<file path="config.mk">
export PLATFORM = ihp-sg13g2
export DESIGN_NAME = dds_cmd_sequencer
export DESIGN_NICKNAME = d
export VERILOG_FILES = /design/src/rtl/dds_pkg.sv /design/src/rtl/dds_cmd_fifo.sv /design/src/rtl/dds_cmd_sequencer.sv
export SDC_FILE = /design/constraint.sdc
export NUM_CORES = 1
export LEC_CHECK = 0
export BUFFER_PORTS_ARGS = -buffer_cell sg13g2_buf_2
export CAP_MARGIN = 15
export CORE_UTILIZATION = 30
export CTS_BUF_LIST = sg13g2_buf_2
export DETAILED_ROUTE_END_ITERATION = 10
export GPL_TIMING_DRIVEN = 0
export PLACE_DENSITY_LB_ADDON = 0.08
export SYNTH_ARGS = -nofsm -noshare
export SYNTH_HDL_FRONTEND = slang
export SYNTH_SLANG_ARGS = --single-unit
</file>
<file path="constraint.sdc">
create_clock -name clk_i -period 3.7 [get_ports clk_i]
set_input_delay 0.37 -clock clk_i [delete_from_list [all_inputs] [get_ports clk_i]]
set_output_delay 0.37 -clock clk_i [all_outputs]
set_load 0.005 [all_outputs]
</file>
<file path="src/rtl/dds_pkg.sv">
// Shared definitions for the DDS command path: AD9959 driver command codes,
// sequencer state encoding and the 41-bit queued command record.
package dds_pkg;

  localparam logic [4:0] CMD_INIT = 5'h00;
  localparam logic [4:0] CMD_CH   = 5'h01;
  localparam logic [4:0] CMD_FRQ  = 5'h02;
  localparam logic [4:0] CMD_PHS  = 5'h03;
  localparam logic [4:0] CMD_AMP  = 5'h04;
  localparam logic [4:0] CMD_MPD  = 5'h05;
  localparam logic [4:0] CMD_MTYP = 5'h06;
  localparam logic [4:0] CMD_MSTR = 5'h07;
  localparam logic [4:0] CMD_MSTP = 5'h08;
  localparam logic [4:0] CMD_READ = 5'h1F;

  // 4'hF is never a board index, so it doubles as the idle parking select.
  localparam logic [3:0] SEL_PARK = 4'hF;

  typedef enum logic [2:0] {
    ST_BOOT  = 3'd0,
    ST_IDLE  = 3'd1,
    ST_SETUP = 3'd2,
    ST_TRIG  = 3'd3,
    ST_ACK   = 3'd4,
    ST_WAIT  = 3'd5,
    ST_GAP   = 3'd6
  } seq_state_e;

  typedef struct packed {
    logic [3:0]  sel;
    logic [4:0]  cmd;
    logic [31:0] data;
  } dds_cmd_t;

  function automatic dds_cmd_t boot_cmd(input logic [3:0] board, input logic mpd_step);
    dds_cmd_t c;
    c.sel  = board;
    c.cmd  = mpd_step ? CMD_MPD : CMD_INIT;
    c.data = 32'h0000_0000;
    return c;
  endfunction

endpackage

</file>
<file path="src/rtl/dds_cmd_fifo.sv">
// Registered command FIFO; head entry is presented show-ahead from storage,
// and a push while full is only accepted when a pop frees a slot in the same cycle.
module dds_cmd_fifo
  import dds_pkg::*;
#(
  parameter int DEPTH_LOG2 = 4
) (
  input  logic                  clk_i,
  input  logic                  reset_n_i,
  input  logic                  push_i,
  input  dds_cmd_t              din_i,
  input  logic                  pop_i,
  output dds_cmd_t              dout_o,
  output logic                  full_o,
  output logic                  empty_o,
  output logic                  nonempty_nx_o,
  output logic [DEPTH_LOG2:0]   level_o
);

  localparam int DEPTH = 1 << DEPTH_LOG2;
  localparam logic [DEPTH_LOG2:0]   CNT_FULL = {1'b1, {DEPTH_LOG2{1'b0}}};
  localparam logic [DEPTH_LOG2:0]   CNT_ONE  = {{DEPTH_LOG2{1'b0}}, 1'b1};
  localparam logic [DEPTH_LOG2-1:0] PTR_ONE  = {{(DEPTH_LOG2-1){1'b0}}, 1'b1};

  dds_cmd_t              mem_q [DEPTH];
  logic [DEPTH_LOG2-1:0] wr_ptr_q, wr_ptr_d;
  logic [DEPTH_LOG2-1:0] rd_ptr_q, rd_ptr_d;
  logic [DEPTH_LOG2:0]   count_q, count_d;
  logic                  push_ok_s, pop_ok_s;

  assign full_o    = (count_q == CNT_FULL);
  assign empty_o   = (count_q == {(DEPTH_LOG2+1){1'b0}});
  assign pop_ok_s  = pop_i && !empty_o;
  assign push_ok_s = push_i && (!full_o || pop_ok_s);
  assign dout_o    = mem_q[rd_ptr_q];
  assign level_o   = count_q;
  assign nonempty_nx_o = (count_d != {(DEPTH_LOG2+1){1'b0}});

  // Pointer and occupancy next-state.
  always_comb begin
    wr_ptr_d = wr_ptr_q;
    rd_ptr_d = rd_ptr_q;
    count_d  = count_q;
    if (push_ok_s) begin
      wr_ptr_d = wr_ptr_q + PTR_ONE;
    end else begin
      wr_ptr_d = wr_ptr_q;
    end
    if (pop_ok_s) begin
      rd_ptr_d = rd_ptr_q + PTR_ONE;
    end else begin
      rd_ptr_d = rd_ptr_q;
    end
    case ({push_ok_s, pop_ok_s})
      2'b10:   count_d = count_q + CNT_ONE;
      2'b01:   count_d = count_q - CNT_ONE;
      default: count_d = count_q;
    endcase
  end

  // Storage array; contents are don't-care until written so no reset.
  always_ff @(posedge clk_i) begin
    if (push_ok_s) begin
      mem_q[wr_ptr_q] <= din_i;
    end
  end

  // Pointer and occupancy registers.
  always_ff @(posedge clk_i or negedge reset_n_i) begin
    if (!reset_n_i) begin
      wr_ptr_q <= {DEPTH_LOG2{1'b0}};
      rd_ptr_q <= {DEPTH_LOG2{1'b0}};
      count_q  <= {(DEPTH_LOG2+1){1'b0}};
    end else begin
      wr_ptr_q <= wr_ptr_d;
      rd_ptr_q <= rd_ptr_d;
      count_q  <= count_d;
    end
  end

endmodule

</file>
<file path="src/rtl/dds_cmd_sequencer.sv">
// Issues queued host DDS commands one at a time onto the shared AD9959 driver bus,
// preceded after reset by an INIT/MPD boot sequence on every board in BOOT_MASK.
module dds_cmd_sequencer
  import dds_pkg::*;
#(
  parameter int          DEPTH_LOG2 = 4,
  parameter logic [15:0] BOOT_MASK  = 16'h0001,
  parameter logic [15:0] TIMEOUT    = 16'd255,
  parameter logic [3:0]  GAP        = 4'd2
) (
  input  logic                  clk_i,
  input  logic                  reset_n_i,
  input  logic                  wr_en_i,
  input  logic [3:0]            wr_sel_i,
  input  logic [4:0]            wr_cmd_i,
  input  logic [31:0]           wr_data_i,
  input  logic                  clear_err_i,
  input  logic                  ready_i,
  output logic [3:0]            sel_o,
  output logic [4:0]            cmd_o,
  output logic [31:0]           data_o,
  output logic                  cmdtrig_o,
  output logic                  busy_o,
  output logic                  done_o,
  output logic                  err_o,
  output logic                  ovf_o,
  output logic [DEPTH_LOG2:0]   level_o
);

  seq_state_e  state_q, state_d;
  logic [3:0]  sel_q, sel_d;
  logic [4:0]  cmd_q, cmd_d;
  logic [31:0] data_q, data_d;
  logic        cmdtrig_q, cmdtrig_d;
  logic        done_q, done_d;
  logic        busy_q, busy_d;
  logic        err_q, err_d;
  logic        ovf_q, ovf_d;
  logic [3:0]  boot_ptr_q, boot_ptr_d;
  logic        boot_mpd_q, boot_mpd_d;
  logic        boot_done_q, boot_done_d;
  logic        ack_cnt_q, ack_cnt_d;
  logic [15:0] wait_cnt_q, wait_cnt_d;
  logic [3:0]  gap_cnt_q, gap_cnt_d;

  dds_cmd_t    wr_entry_s, head_s, boot_entry_s;
  logic        fifo_full_s, fifo_empty_s, fifo_nonempty_nx_s;
  logic        pop_s, err_set_s, ovf_set_s;

  assign wr_entry_s   = {wr_sel_i, wr_cmd_i, wr_data_i};
  assign boot_entry_s = boot_cmd(boot_ptr_q, boot_mpd_q);

  dds_cmd_fifo #(.DEPTH_LOG2(DEPTH_LOG2)) u_fifo (
    .clk_i         (clk_i),
    .reset_n_i     (reset_n_i),
    .push_i        (wr_en_i),
    .din_i         (wr_entry_s),
    .pop_i         (pop_s),
    .dout_o        (head_s),
    .full_o        (fifo_full_s),
    .empty_o       (fifo_empty_s),
    .nonempty_nx_o (fifo_nonempty_nx_s),
    .level_o       (level_o)
  );

  // Sequencer FSM: next state, bus loads, counters and event strobes.
  always_comb begin
    state_d     = state_q;
    sel_d       = sel_q;
    cmd_d       = cmd_q;
    data_d      = data_q;
    cmdtrig_d   = 1'b0;
    done_d      = 1'b0;
    boot_ptr_d  = boot_ptr_q;
    boot_mpd_d  = boot_mpd_q;
    boot_done_d = boot_done_q;
    ack_cnt_d   = ack_cnt_q;
    wait_cnt_d  = wait_cnt_q;
    gap_cnt_d   = gap_cnt_q;
    pop_s       = 1'b0;
    err_set_s   = 1'b0;
    case (state_q)
      ST_BOOT: begin
        if (boot_done_q) begin
          state_d = ST_IDLE;
        end else if (BOOT_MASK[boot_ptr_q]) begin
          {sel_d, cmd_d, data_d} = boot_entry_s;
          state_d = ST_SETUP;
          if (boot_mpd_q) begin
            boot_mpd_d = 1'b0;
            if (boot_ptr_q == 4'hF) begin
              boot_done_d = 1'b1;
            end else begin
              boot_ptr_d = boot_ptr_q + 4'd1;
            end
          end else begin
            boot_mpd_d = 1'b1;
          end
        end else if (boot_ptr_q == 4'hF) begin
          boot_done_d = 1'b1;
          state_d     = ST_IDLE;
        end else begin
          boot_ptr_d = boot_ptr_q + 4'd1;
        end
      end
      ST_IDLE: begin
        if (!fifo_empty_s) begin
          pop_s = 1'b1;
          {sel_d, cmd_d, data_d} = head_s;
          state_d = ST_SETUP;
        end else begin
          state_d = ST_IDLE;
        end
      end
      ST_SETUP: begin
        if (ready_i) begin
          cmdtrig_d = 1'b1;
          state_d   = ST_TRIG;
        end else begin
          state_d = ST_SETUP;
        end
      end
      ST_TRIG: begin
        ack_cnt_d = 1'b0;
        state_d   = ST_ACK;
      end
      ST_ACK: begin
        if (!ready_i) begin
          wait_cnt_d = 16'd0;
          state_d    = ST_WAIT;
        end else if (ack_cnt_q) begin
          err_set_s = 1'b1;
          gap_cnt_d = 4'd0;
          state_d   = ST_GAP;
        end else begin
          ack_cnt_d = 1'b1;
        end
      end
      ST_WAIT: begin
        if (ready_i) begin
          done_d    = 1'b1;
          gap_cnt_d = 4'd0;
          state_d   = ST_GAP;
        end else if (wait_cnt_q == TIMEOUT - 16'd1) begin
          err_set_s = 1'b1;
          gap_cnt_d = 4'd0;
          state_d   = ST_GAP;
        end else begin
          wait_cnt_d = wait_cnt_q + 16'd1;
        end
      end
      ST_GAP: begin
        // sel/cmd stay on the bus here so the driver's READ mux does not glitch.
        if (gap_cnt_q == GAP - 4'd1) begin
          state_d = boot_done_q ? ST_IDLE : ST_BOOT;
        end else begin
          gap_cnt_d = gap_cnt_q + 4'd1;
        end
      end
      default: begin
        state_d = ST_IDLE;
      end
    endcase
  end

  // Sticky flags (a new error beats a simultaneous clear) and the busy indication.
  always_comb begin
    ovf_set_s = wr_en_i && fifo_full_s && !pop_s;
    if (err_set_s) begin
      err_d = 1'b1;
    end else if (clear_err_i) begin
      err_d = 1'b0;
    end else begin
      err_d = err_q;
    end
    if (ovf_set_s) begin
      ovf_d = 1'b1;
    end else if (clear_err_i) begin
      ovf_d = 1'b0;
    end else begin
      ovf_d = ovf_q;
    end
    busy_d = (state_d != ST_IDLE) || fifo_nonempty_nx_s;
  end

  // State and output registers.
  always_ff @(posedge clk_i or negedge reset_n_i) begin
    if (!reset_n_i) begin
      state_q     <= ST_BOOT;
      sel_q       <= SEL_PARK;
      cmd_q       <= 5'h00;
      data_q      <= 32'h0000_0000;
      cmdtrig_q   <= 1'b0;
      done_q      <= 1'b0;
      busy_q      <= 1'b0;
      err_q       <= 1'b0;
      ovf_q       <= 1'b0;
      boot_ptr_q  <= 4'd0;
      boot_mpd_q  <= 1'b0;
      boot_done_q <= 1'b0;
      ack_cnt_q   <= 1'b0;
      wait_cnt_q  <= 16'd0;
      gap_cnt_q   <= 4'd0;
    end else begin
      state_q     <= state_d;
      sel_q       <= sel_d;
      cmd_q       <= cmd_d;
      data_q      <= data_d;
      cmdtrig_q   <= cmdtrig_d;
      done_q      <= done_d;
      busy_q      <= busy_d;
      err_q       <= err_d;
      ovf_q       <= ovf_d;
      boot_ptr_q  <= boot_ptr_d;
      boot_mpd_q  <= boot_mpd_d;
      boot_done_q <= boot_done_d;
      ack_cnt_q   <= ack_cnt_d;
      wait_cnt_q  <= wait_cnt_d;
      gap_cnt_q   <= gap_cnt_d;
    end
  end

  assign sel_o     = sel_q;
  assign cmd_o     = cmd_q;
  assign data_o    = data_q;
  assign cmdtrig_o = cmdtrig_q;
  assign done_o    = done_q;
  assign busy_o    = busy_q;
  assign err_o     = err_q;
  assign ovf_o     = ovf_q;

endmodule

</file>
==> After elaboration in Yosys (flattened, before gate mapping) <==
Memories as Yosys holds them, arrays and structs flattened.
Index checks and enable logic that the tools add are counted.
Widths: inputs -> output; s select.
{ "classes": {"addsub": 7, "n_lt_le_gt_ge": 1, "eq_ne": 24, "n_mux": 62, "bitwise_logic": 1, "reduce_logical": 24} }
{ "ops": {"columns": ["op", "count"], "rows": [
  ["$mux 32", 3],
  ["$pmux 32 s2", 1],
  ["$mux 16", 3],
  ["$mux 4", 11],
  ["$pmux 16 s2", 1],
  ["$mux 3", 9],
  ["$mux 1", 23],
  ["$pmux 3 s7", 1],
  ["$ne 2x2->1 const B", 10],
  ["$pmux 5 s2", 2],
  ["$add 16x1->16 const B", 1],
  ["$add 4x1->4 const B", 4],
  ["$eq 16x8->1 const B", 1],
  ["$mux 5", 3],
  ["$pmux 4 s3", 1],
  ["$reduce_bool 2->1", 5],
  ["$eq 3x3->1 const B", 3],
  ["$pmux 4 s2", 1],
  ["$reduce_and 4->1", 2],
  ["$eq 3x2->1 const B", 2],
  ["$reduce_and 3->1", 2],
  ["$add 5x1->5 const B", 1],
  ["$eq 5x5->1 const B", 1],
  ["$logic_not 5->1", 1],
  ["20 further kinds", 27]
]} }
{ "totals": {"reg_bits": 89, "mem_bits_rw": 656, "mem_bits_ro": 16, "output_inout_bits": 51, "word_cells": 139, "mem_count": 2} }
{ "mem_list": {"columns": ["memory", "words", "width", "rd", "rd_clocked_by_memory_dff", "write_ports", "line_no", "rtl"], "rows": [
  ["u_fifo.mem_q", 16, 41, 1, 0, 1, "dds_cmd_fifo.sv:25", "dds_cmd_t mem_q [DEPTH];"],
  ["(no name shown)", 16, 1, 1, 0, 0, "dds_cmd_sequencer.sv:86", "end else if (BOOT_MASK[boot_ptr_q]) begin"]
]} }

==> Longest topological paths before layout <==
{ "depth": {"word_depth": 10, "ltp_mapped": 11} }

==> Cells and area by module <==
From an unflattened synthesis, not the netlist that was laid out.
{ "hier_totals": {"hier_cells": 2477, "hier_area_um2": 65845.7} }
{ "modules_own_cells": {"columns": ["mod", "instances", "cells_each", "area_each_um2"], "rows": [
  ["dds_cmd_fifo", 1, 2122, 59063.6],
  ["dds_cmd_sequencer", 1, 355, 6782.0]
]} }

==> Worst setup path before layout <==
OpenSTA, ideal clock, no wires.
{ "synth_path": {"path_type": "reg-to-reg", "start": "register u_fifo.count_q[3] (netlist: u_fifo.level_o[3])", "end": "memory u_fifo.mem_q[15][0] (netlist bit)", "arrival_time_ps": 1366, "required_ps": 3581, "path_slack_ps": 2215, "stages_incl_launch_ff": 12, "path_buffers": 5, "period_less_slack_ps": 1485, "cell_sequence": "dfrbpq_1 > buf_16 > nor4_2 > nand2_2 > o21ai_1 > buf_4 > nor2_2 > buf_8 > and4_2 > buf_16 > buf_16 > mux2_1"} }
{ "synth_between": {"elab_chain_len": 8, "elab_cells_between_ends": 11} }
{ "synth_lines": {"columns": ["item", "line_no", "rtl"], "rows": [
  ["start: declaration", "dds_cmd_fifo.sv:28", "logic [DEPTH_LOG2:0] count_q, count_d;"],
  ["start signal: assignment", "dds_cmd_fifo.sv:73", "count_q <= {(DEPTH_LOG2+1){1'b0}};"],
  ["start signal: assignment", "dds_cmd_fifo.sv:77", "count_q <= count_d;"],
  ["$logic_not 5->1", "dds_cmd_fifo.sv:32", "assign empty_o = (count_q == {(DEPTH_LOG2+1){1'b0}});"],
  ["$mux 1", "dds_cmd_sequencer.sv:107", "if (!fifo_empty_s) begin"],
  ["$mux 1", "dds_cmd_sequencer.sv:82", "case (state_q)"],
  ["$logic_and 1x1->1", "dds_cmd_fifo.sv:33", "assign pop_ok_s = pop_i && !empty_o;"],
  ["$logic_or 1x1->1 (*)", "dds_cmd_fifo.sv:34", "assign push_ok_s = push_i && (!full_o || pop_ok_s);"],
  ["$logic_and 1x1->1 (*)", "dds_cmd_fifo.sv:34", null],
  ["$mux 1 (*)", "dds_cmd_fifo.sv:63", "if (push_ok_s) begin"],
  ["$mux 1 (implied by the code) (*)", "dds_cmd_fifo.sv:64", "mem_q[wr_ptr_q] <= din_i;"],
  ["end: declaration", "dds_cmd_fifo.sv:25", null]
]} }
Every way passes the cells marked *; elsewhere a longest branch is shown, timed or not.

==> Final worst setup path <==
{ "layout_path": {"start": "register u_fifo.rd_ptr_q[0]", "end": "register sel_q[3] (netlist: sel_o[3])"} }
{ "layout_between": {"elab_chain_len": 3} }
{ "layout_lines": {"columns": ["item", "line_no", "rtl"], "rows": [
  ["start: declaration", "dds_cmd_fifo.sv:27", "logic [DEPTH_LOG2-1:0] rd_ptr_q, rd_ptr_d;"],
  ["start signal: assignment", "dds_cmd_fifo.sv:72", "rd_ptr_q <= {DEPTH_LOG2{1'b0}};"],
  ["start signal: assignment", "dds_cmd_fifo.sv:76", "rd_ptr_q <= rd_ptr_d;"],
  ["$mem_v2 16x41", null, null],
  ["$mux 4", "dds_cmd_sequencer.sv:107", null],
  ["$pmux 4 s2", "dds_cmd_sequencer.sv:82", null],
  ["end signal: assignment", "dds_cmd_sequencer.sv:206", "sel_q <= sel_d;"],
  ["end: declaration", "dds_cmd_sequencer.sv:31", "logic [3:0] sel_q, sel_d;"]
]} }
No other way between the ends. The select of a mux whose other input is x is not followed.
A chain may end at the register's enable or synchronous reset.

==> metrics <==
count of cells along the worst register-to-register path=8; average wire per cell in the routed design=44.4 um; number of clock sinks seen by CTS=745; Lkg Pwr=between 9 and 10 uW; minimum clock period after layout=2.72 ns; Initial Util=30.3%; CP max stage cell=buf_1; commonest cells after routing, fill and taps aside=745 x dfrbpq_1, 658 x mux2_1, 656 x tiehi, 334 x buf_2, 274 x buf_1; Worst Setup End Kind=flip-flop; wire length of the first global-routing pass=216 mm; type of the setup path with the least slack=reg -> reg; cts bufs inserted=240; most frequent standard cell in the layout excluding fill and tap cells=dfrbpq_1; portion of synthesized cell area occupied by the leading cell type=57.0%; TNS Setup=0 ns; endpoint with the worst hold slack=u_fifo.mem_q[10][18]; Mapped Avg Cell Area=28.8 um^2; worst-case setup slack after placement=between 0.9 and 1 ns; core utilization of the finished layout=35.1%; overall global routing resource usage=between 8 and 9%; Peak supply drop=3640 uV; number of top-level pins=97; post-DR vias/cell=5.88; Max FO, Critical Path=8; Root Buffer=buf_2; Final Hold Vio Count=0; number of buffers added for setup after CTS=0; result of the run=finished, violations left; required time of the critical path=4.31 ns; Worst Tran Pin Value=0.687 ns; first-pass detailed-route iteration total=4; standard cell core area=around 210000 um^2; maximum number of pins on one net before global-route repair=17; flip-flop and latch count after synthesis=745; Routed Wire Length=155 mm; max-capacitance violation count=0; clock-pin slew reported for the worst setup and hold paths after clock tree synthesis=0.06 ns; worst setup skew after layout=0.0431 ns; arrival time worst endpoint=3.33 ns; Post-CTS Resized=0; most numerous cell on the critical path=buf_1; Antenna Violating Nets Remaining=0; headroom to the max-slew limit=72.6%; reg-to-reg critical path startpoint=u_fifo.rd_ptr_q[0]; GP Congestion=between 0.4 and 0.5; share of the cycle needed by the critical path after routing=73.5%; remaining global-route overflow=0; number of max-fanout violations in the final report=1; Detailed Route Iter0 Violations=945; PwrDens=412 nW/um^2; HPWL reported at the end of detailed placement=between 100 and 150 mm; DRC violation count after routing=0; Setup violations, final=0; cell types with the largest area share after synthesis=dfrbpq_1 57%, mux2_1 19%, mux4_1 12%, buf_16 2.8%, buf_8 1.3%; most instantiated flip-flop cell in the synthesis netlist=dfrbpq_1; Final Max Tran Viols=0; cell-by-cell listing of the critical path=buf_1 > buf_2 > buf_1 > buf_2 > buf_1 > mux4_1 > mux4_1 > a22oi_1; cell area after synthesis=between 60000 and 70000 um^2; worst reg-to-reg setup slack=0.98 ns; Row Count=121; number of nets in the finished design=about 3500; startpoint kind of the worst setup timing path=flip-flop; worst skew pair latency=0.78 ns; failing checks=max-fanout violations; antenna violations before repair=3; worst-case setup margin in the final layout=0.981 ns; overall die area=between 200000 and 250000 um^2; number of cells produced by synthesis=2222; maximum root-to-sink buffer count=4; synthesis-to-layout area growth=15.7%; ratio of cells with drive above 1 in the final layout=13.8%; via count of the first global-routing pass=23100; count of unique library cells instantiated by Yosys=42; CTS tree=done; worst hold path class=in -> reg; port bufs=53; Crit path largest cell delay=around 0.46 ns; H-tree levels=5; Yosys warnings=1; Die Height=497 um; vias post-DR=20500; sequential area share after synthesis=57.0%; terminus of the critical flop-to-flop path=sel_o[3]; Die X=roughly 500 um; number of instances on the worst hold path=3; RSZ-0062 raised after global routing=no; HP Start=wr_data_i[18]; maximum achievable frequency=about 370 MHz; tap cell instance count=0; post-synth top area cell=dfrbpq_1; total power consumption of the routed design=30500 uW
[registers in the layout, indices dropped and copies added (netlist names), 4 cells and up]
register	cells
u_fifo.wr_ptr_q	4
data_o	32
boot_ptr_q	4
cmd_o	5
u_fifo.level_o	5
gap_cnt_q	4
sel_o	4
u_fifo.mem_q	656
wait_cnt_q	16
u_fifo.rd_ptr_q	4
[cells in the mapped netlist, types with 29 or more instances]
cell and count:
dfrbpq_1 745, mux2_1 658, mux4_1 204, buf_1 89
inv_1 59, a22oi_1 48, buf_4 47, buf_16 40
buf_2 40, buf_8 34, nor2_1 32, nand2_1 29
[metrics by stage]
step	area [um^2]	hold WS, ns	instances
finish	74100	0.196	3491
global route	74100	-0.000441	3491
CTS	74000	0.0764	3484
detailed placement	70600	0.292	3115
global placement	69300	0.284	2930
floorplan	68800	0.274	2877
[layout make-up]
class | instances | area (um^2)
fillers | 13000 | 137000
inverters | 60 | 328
multi-input cells | 1147 | 22600
repair buffers | 287 | 2620
tie cells | 656 | 4760
diodes | 3 | 16.3
clock buffers | 241 | 2190
clock inverters | 83 | 466
plain buffers | 269 | 4580
flip-flops and latches | 745 | 36500
[report_power, final]
group          switching (uW)  total, uW  internal [uW]
registers                1260      17300          16100
clock network            2180       3530           1350
logic                    4030       9700           5660
[worst max-delay path by stage]
stage,startpoint,endpoint,slack (ns)
after floorplan,u_fifo.level_o[3],u_fifo.mem_q[15][0],2.21
after global placement,u_fifo.rd_ptr_q[1],data_o[16],1.45
after detailed placement,u_fifo.rd_ptr_q[0],sel_o[3],0.95
after CTS,u_fifo.rd_ptr_q[0],sel_o[3],0.91
after global routing,u_fifo.level_o[3],u_fifo.mem_q[9][33],0.78
final,u_fifo.rd_ptr_q[0],sel_o[3],0.98
[routing by layer]
| layer | wire length [um] | GRT usage, % |
|---|---|---|
| Metal2 | 83400 | 19.3 |
| Metal3 | 70300 | 13.3 |
| Metal4 | 1450 | 0.0233 |
| Metal5 | 17 | 0 |
[worst max-delay path: cells and delay by family, from the launching register on]
family | cells | cell delay, ns
buffers and inverters | 5 | 1.64
muxes | 2 | 0.62
DFF | 1 | 0.19
AOI/OAI and AO/OA | 1 | 0.10
[cells by family after synthesis]
group	count (synthesis)	share of synthesized area, %
other	1	0.0113
muxes	864	30.8
AOI/OAI and AO/OA	96	1.58
DFF	745	57.0
buffers and inverters	329	7.67
and+or+nand+nor	167	2.49
xor gates and xnor gates	20	0.453
[timing repair]
item,CTS,global route
setup endpoints to repair,0,0
hold buffers,45,4
endpoints found under the hold margin,319,5
Note: power is estimated with default switching activity, not from simulation.
